File: src/rtl/stump_mem_pkg.sv
// Shared types for the Stump memory responder: FSM states, access op, data width.
package stump_mem_pkg;

    localparam int DATA_W = 16;

    typedef enum logic [1:0] {
        IDLE = 2'b00,
        WAIT = 2'b01,
        RESP = 2'b10
    } state_t;

    typedef enum logic {
        OP_READ  = 1'b0,
        OP_WRITE = 1'b1
    } op_t;

    // True when any address bit above the RAM index field is set
    function automatic logic addr_oob(input logic [15:0] a, input int aw);
        return (a >> aw) != 16'd0;
    endfunction

endpackage

File: src/rtl/stump_mem_responder_if.sv
// Stump core memory port: request/address/data from the core, ready/err/data back.
interface stump_mem_responder_if;
    import stump_mem_pkg::*;

    logic              mem_ren;
    logic              mem_wen;
    logic [15:0]       address;
    logic [DATA_W-1:0] data_in;
    logic [DATA_W-1:0] data_out;
    logic              mem_ready;
    logic              mem_err;

    modport master (
        output mem_ren, mem_wen, address, data_in,
        input  data_out, mem_ready, mem_err
    );

    modport slave (
        input  mem_ren, mem_wen, address, data_in,
        output data_out, mem_ready, mem_err
    );

endinterface

File: src/rtl/stump_mem_array.sv
// Single-port 2**ADDR_W x 16 RAM: synchronous write, registered read.
module stump_mem_array
    import stump_mem_pkg::*;
#(
    parameter int ADDR_W = 8
) (
    input  logic              clk,
    input  logic              i_we,
    input  logic              i_re,
    input  logic [ADDR_W-1:0] i_addr,
    input  logic [DATA_W-1:0] i_wdata,
    output logic [DATA_W-1:0] o_rdata
);

    logic [DATA_W-1:0] r_mem [2**ADDR_W];
    logic [DATA_W-1:0] r_q;

    always_ff @(posedge clk) begin
        if (i_we) r_mem[i_addr] <= i_wdata;
        if (i_re) r_q <= r_mem[i_addr];
    end

    assign o_rdata = r_q;

endmodule

File: src/rtl/stump_mem_responder.sv
// Stump memory-port responder with WAIT_CYCLES wait states in front of a local RAM.
// Optional STUMP_MEM_BOUNDS_EN flags and blocks accesses beyond the RAM depth.
module stump_mem_responder
    import stump_mem_pkg::*;
#(
    parameter int ADDR_W      = 8,
    parameter int WAIT_CYCLES = 2
) (
    input  logic                  clk,
    input  logic                  rst,
    stump_mem_responder_if.slave  bus
);

`ifdef STUMP_MEM_BOUNDS_EN
    localparam bit BOUNDS_EN = 1'b1;
`else
    localparam bit BOUNDS_EN = 1'b0;
`endif

    localparam logic [3:0] WLOAD =
        (WAIT_CYCLES == 0) ? 4'd0 : 4'(WAIT_CYCLES - 1);

    state_t            r_state;
    op_t               r_op;
    logic [3:0]        r_cnt;
    logic [15:0]       r_addr;
    logic [DATA_W-1:0] r_data;
    logic              r_ready;
    logic              r_err;
    logic              r_rd_zero;

    logic              w_idle;
    logic              w_req;
    logic [15:0]       w_addr;
    op_t               w_op;
    logic              w_oob;
    logic              w_go_resp;
    logic              w_re;
    logic              w_we;
    logic [DATA_W-1:0] w_q;

    // In IDLE the live bus is used so a zero-wait access can read immediately
    assign w_idle    = (r_state == IDLE);
    assign w_req     = bus.mem_ren | bus.mem_wen;
    assign w_addr    = w_idle ? bus.address : r_addr;
    assign w_op      = w_idle ? (bus.mem_wen ? OP_WRITE : OP_READ) : r_op;
    assign w_oob     = BOUNDS_EN && addr_oob(w_addr, ADDR_W);
    assign w_go_resp = (w_idle && w_req && (WAIT_CYCLES == 0))
                     || ((r_state == WAIT) && (r_cnt == 4'd0));
    assign w_re      = w_go_resp && (w_op == OP_READ) && !w_oob;
    assign w_we      = (r_state == RESP) && (r_op == OP_WRITE) && !w_oob;

    stump_mem_array #(
        .ADDR_W (ADDR_W)
    ) u_array (
        .clk     (clk),
        .i_we    (w_we),
        .i_re    (w_re),
        .i_addr  (w_addr[ADDR_W-1:0]),
        .i_wdata (r_data),
        .o_rdata (w_q)
    );

    always_ff @(posedge clk or posedge rst) begin
        if (rst) begin
            r_state   <= IDLE;
            r_op      <= OP_READ;
            r_cnt     <= 4'd0;
            r_addr    <= 16'd0;
            r_data    <= '0;
            r_ready   <= 1'b0;
            r_err     <= 1'b0;
            r_rd_zero <= 1'b1;
        end else begin
            r_ready <= 1'b0;
            r_err   <= 1'b0;
            unique case (r_state)
                IDLE: begin
                    if (w_req) begin
                        r_addr <= bus.address;
                        r_data <= bus.data_in;
                        r_op   <= w_op;
                        if (WAIT_CYCLES == 0) begin
                            r_state <= RESP;
                        end else begin
                            r_state <= WAIT;
                            r_cnt   <= WLOAD;
                        end
                    end
                end
                WAIT: begin
                    if (r_cnt == 4'd0) r_state <= RESP;
                    else               r_cnt   <= r_cnt - 4'd1;
                end
                RESP: r_state <= IDLE;
                default: r_state <= IDLE;
            endcase
            // Outputs are registered alongside the transition into RESP
            if (w_go_resp) begin
                r_ready <= 1'b1;
                r_err   <= w_oob;
                if (w_op == OP_READ) r_rd_zero <= w_oob;
            end
        end
    end

    assign bus.data_out  = r_rd_zero ? '0 : w_q;
    assign bus.mem_ready = r_ready;
    assign bus.mem_err   = r_err;

endmodule
File: src/flat_wrapper.sv
// flat-port wrapper written by rule: the top's interface ports become plain ports
module stump_mem_responder_flat import stump_mem_pkg::*;
#(
    parameter int ADDR_W      = 8,
    parameter int WAIT_CYCLES = 2
)
  (clk, rst, bus_mem_ren, bus_mem_wen, bus_address, bus_data_in, bus_data_out, bus_mem_ready, bus_mem_err);
  stump_mem_responder_if bus_i ();
  input  logic clk;
  input  logic rst;
  input wire logic [$bits(bus_i.mem_ren)-1:0] bus_mem_ren;
  input wire logic [$bits(bus_i.mem_wen)-1:0] bus_mem_wen;
  input wire logic [$bits(bus_i.address)-1:0] bus_address;
  input wire logic [$bits(bus_i.data_in)-1:0] bus_data_in;
  output wire logic [$bits(bus_i.data_out)-1:0] bus_data_out;
  output wire logic [$bits(bus_i.mem_ready)-1:0] bus_mem_ready;
  output wire logic [$bits(bus_i.mem_err)-1:0] bus_mem_err;
  assign bus_i.mem_ren = bus_mem_ren;
  assign bus_i.mem_wen = bus_mem_wen;
  assign bus_i.address = bus_address;
  assign bus_i.data_in = bus_data_in;
  assign bus_data_out = bus_i.data_out;
  assign bus_mem_ready = bus_i.mem_ready;
  assign bus_mem_err = bus_i.mem_err;
  stump_mem_responder #(.ADDR_W(ADDR_W), .WAIT_CYCLES(WAIT_CYCLES)) u_core (.clk(clk), .rst(rst), .bus(bus_i));
endmodule
File: config.mk
export PLATFORM = ihp-sg13g2
export DESIGN_NAME = stump_mem_responder_flat
export DESIGN_NICKNAME = d
export VERILOG_FILES = /design/src/rtl/stump_mem_pkg.sv /design/src/rtl/stump_mem_responder_if.sv /design/src/rtl/stump_mem_array.sv /design/src/rtl/stump_mem_responder.sv /design/src/flat_wrapper.sv
export SDC_FILE = /design/constraint.sdc
export NUM_CORES = 2
export LEC_CHECK = 0
export BUFFER_PORTS_ARGS = -buffer_cell sg13g2_buf_2
export CAP_MARGIN = 20
export CORE_ASPECT_RATIO = 1.2
export CORE_MARGIN = 20
export CORE_UTILIZATION = 42
export CTS_CLUSTER_DIAMETER = 50
export DETAILED_ROUTE_END_ITERATION = 7
export GPL_TIMING_DRIVEN = 1
export PLACE_DENSITY = 0.63
export SLEW_MARGIN = 10
export SYNTH_ARGS = -nofsm -noshare
export SYNTH_HDL_FRONTEND = slang
export SYNTH_SLANG_ARGS = --single-unit
File: constraint.sdc
create_clock -name clk -period 1.9 [get_ports clk]
set_clock_uncertainty 0.2 [all_clocks]
set_input_delay 0.19 -clock clk [delete_from_list [all_inputs] [get_ports clk]]
set_output_delay 0.19 -clock clk [all_outputs]
set_load 0.02 [all_outputs]
==> results.json <==
{
  "status": "finished with violations",
  "failed_checks": "fanout limit, setup timing",
  "finalHoldViolations": 0,
  "power_mw": 287,
  "crit_type": "register to register",
  "ir_worst_vdd_v": 0.0163,
  "cp_num_buf_inv": 7,
  "synthXorXnorAreaFrac_pct": 0,
  "hold_end": "u_core.u_array.o_rdata[4]",
  "cts_max_path_buffers": 5,
  "routed_wl_um": 860000,
  "synth_warnings": 1,
  "numCtsBuffers": 774,
  "drtIter0Drc": 7811,
  "cts_tree": "done",
  "power.leakage_nw": 27100,
  "drv_cap": 0,
  "globalRoute.totalOverflow": 0,
  "cts.sinks": 4145,
  "p_per_area_nw_per_um2": 637,
  "track_usage_pct": 11.9,
  "synthMuxAreaShare_pct": 21.6,
  "drv_fanout": 6,
  "vias": 133037,
  "ys_ff_latch": 4145,
  "worstPathMaxFanout": 8,
  "core-area_sq_um": 822000,
  "synth_area_leaders": "dfrbpq_1, mux2_1, a22oi_1",
  "die_h_um": 1040,
  "r2r_end": "u_core.u_array.o_rdata[8]",
  "hpwl_um": 662000,
  "worstReg2RegStart": "u_core.r_state[0]",
  "fin_ws_ns": -0.939,
  "relSlewSlack_pct": 77.2,
  "start_util_pct": 42.3,
  "io_buffers": 44,
  "synth_flop_cell": "dfrbpq_1",
  "fin_nets": 21175,
  "synth_area_sq_um": 347000,
  "synth.top_cell.area_share_pct": 58.5,
  "wl_per_cell_um": 40.1,
  "yosysTopAreaCell": "dfrbpq_1",
  "synth_comb_area_leader": "multiplexers",
  "die_area_sq_um": 902000,
  "drv_slew": 0,
  "chipWidth_um": 870,
  "reg2regPathDepth": 16,
  "holdCritPathClass": "register to register",
  "num_io_pins": 54,
  "yosys.area_share.simple_pct": 2.84,
  "fill_cells": 41276,
  "ys_seq_area_share_pct": 58.5,
  "synthCells": 14079,
  "postRouteAntennaNets": 0,
  "rsz0062_at_grt": "yes",
  "critPathMaxStageDelay_ns": 0.23,
  "first_pass_iters": 5,
  "area_growth_pct": 29.5,
  "cp_slowest_cell": "nor4_2",
  "crit_path_cell_trace": "or2_2, mux2_2, buf_2, buf_16, buf_8, buf_2, buf_1, a22oi_1, a21oi_1, nor4_2, buf_4, nor2_1, nor4_2, buf_2, and4_2, a22oi_1",
  "insertion_delay_ns": 0.59,
  "grt_max_degree": 17,
  "post-route-min-period_ns": 2.84,
  "cp.required_ns": 2.15,
  "cpMostUsedCell": "buf_2",
  "rows": 262,
  "syn_avg_cell_area_sq_um": 24.7,
  "synth.distinct_cells": 35,
  "fin_crit_sh_pct": 149,
  "setup_viol": 4128,
  "antenna_found_initial": 25,
  "crit_family": "simple AND/OR/NAND/NOR gates",
  "startpoint_type": "register",
  "whs_path_depth": 2,
  "cp-end-kind": "register",
  "fmax_mhz": 352,
  "cts_root_buf": "buf_16",
  "avgViaCountPerCell": 6.21,
  "final.setup.tns_ns": -1626.27,
  "grt_pass1_vias": 139389,
  "htree_levels": 7,
  "synth-compound-area-share_pct": 9.24,
  "final_layout_size_suffix_gt1_share_pct": 17.9,
  "cp.arrival_ns": 3.09,
  "clk_pin_slew_ns": 0.03,
  "worst-r2r-setup-slack_ns": -0.94,
  "grt_pass1_wl_um": 1210000,
  "tapCellCount": 0,
  "worstHoldStart": "u_core.u_array.o_rdata[4]",
  "globalplace.congestion": 0.487,
  "drc_errors": 0,
  "worst_pin_slew_ns": 0.571
}
==> tightest hold or removal path, delay by kind of cell, from the launching register on <==
kind            cells  cell delay, ns
buf+inv             1            0.03
flops               1            0.17
compound gates      1            0.06
==> sequential cells by signal, summed over array words and instances (netlist names) <==
name and count:
u_core.r_cnt 4, u_core.r_data 16, u_core.r_state 2, u_core.u_array.r_mem 4096, u_core.r_addr 8, u_core.u_array.o_rdata 16
u_core.r_op 1, u_core.r_rd_zero 1, u_core.bus.mem_ready 1
==> per-layer routing <==
layer / wire length (um) / vias to the layer above / GRT usage (%) / share of wire [%]
Metal2: 438000 / 63678 / 28.2 / 51
Metal4: 34700 / 70 / 0.562 / 4.0
Metal5: 2470 / - / 0.107 / 0.29
Metal3: 385000 / 3459 / 19.6 / 45
Metal1: - / 65830 / - / -
==> how the worst max path moves through the flow <==
| stage | slack, ns | end | start | cells past startpoint |
|---|---|---|---|---|
| 4_1_cts | -0.97 | u_core.u_array.o_rdata[8] | u_core.r_state[0] | 16 |
| 5_1_grt | -1.13 | u_core.u_array.o_rdata[13] | u_core.r_state[0] | 13 |
| 2_1_floorplan | -0.07 | u_core.u_array.o_rdata[1] | u_core.r_state[0] | 15 |
| 3_3_place_gp | -1.54 | u_core.u_array.o_rdata[13] | bus_address[1] | 15 |
| 6_report | -0.94 | u_core.u_array.o_rdata[8] | u_core.r_state[0] | 16 |
| 3_5_place_dp | -1.54 | u_core.u_array.o_rdata[13] | bus_address[1] | 15 |
==> cells by family after synthesis <==
family          Yosys count
buf+inv                1743
flops                  4145
simple gates            933
compound gates         3127
other cells               2
mux                    4129
==> report_power, final <==
part,internal (mW),switching [mW]
Clock,66.5,30.5
Sequential,125,1.88
Combinational,24.0,39.0
==> Yosys cell counts, types with 16 or more instances <==
cell type	count
buf_1	500
nor2_1	487
o21ai_1	34
or2_1	28
buf_16	46
buf_4	498
buf_8	565
dfrbpq_1	4145
and2_1	22
inv_1	16
buf_2	118
a22oi_1	2063
nor4_2	150
a21oi_1	1020
nand3_1	19
mux2_1	4127
nor4_1	147
==> metrics by stage <==
step,hold slack [ns],instance area [sq um],worst slack [ns],utilization [%],std cells
floorplan,0.0730,377000,-0.0747,-,18190
global placement,0.0913,403000,-1.54,49.0,20189
detailed placement,0.0892,403000,-1.54,49.0,20195
CTS,0.0399,448000,-0.972,54.5,21388
global route,0.00303,450000,-1.13,54.7,21437
finish,0.106,450000,-0.939,54.7,21440
==> layout make-up <==
cell class / count / area, sq um / area share [%]
Multi-Input combinational cell: 8189 / 119000 / 26.4
Inverter: 16 / 87.1 / 0.0194
Tie cell: 4113 / 29900 / 6.63
Clock inverter: 182 / 1220 / 0.271
Clock buffer: 883 / 39200 / 8.71
Antenna cell: 12 / 65.3 / 0.0145
Sequential cell: 4145 / 203000 / 45.1
Timing Repair Buffer: 3900 / 57900 / 12.9
==> cell usage in the layout (no fill, tap or decap), drive strengths merged <==
cell type,Yosys,layout
antennanp,0,12
buf,1727,4707
tiehi,1,4112
a21oi,1028,1028
and3,1,1
a22oi,2063,2063
o21ai,34,34
inv,16,198
a21o,2,2
tielo,1,1
nand3,19,19
nor3,16,16
nor2b,10,10
nand2b,15,15
nor4,297,297
or3,1,1
mux2,4129,4129
nand2,8,8
and2,22,22
dlygate4sd3,0,76
or4,9,9
nand4,5,5
or2,28,28
and4,8,8
nor2,489,489
dfrbpq,4145,4145
nand3b,5,5
==> what timing repair did <==
action / 4_1_cts / 5_1_grt
resized for setup: 371 / 255
setup endpoints to repair: 4128 / 4139
hold buffers: 73 / 3
endpoints found under the hold margin: 51 / 3
pin swaps: 191 / 142
setup buffers: 62 / 41
(Power assumes the default switching activity.)
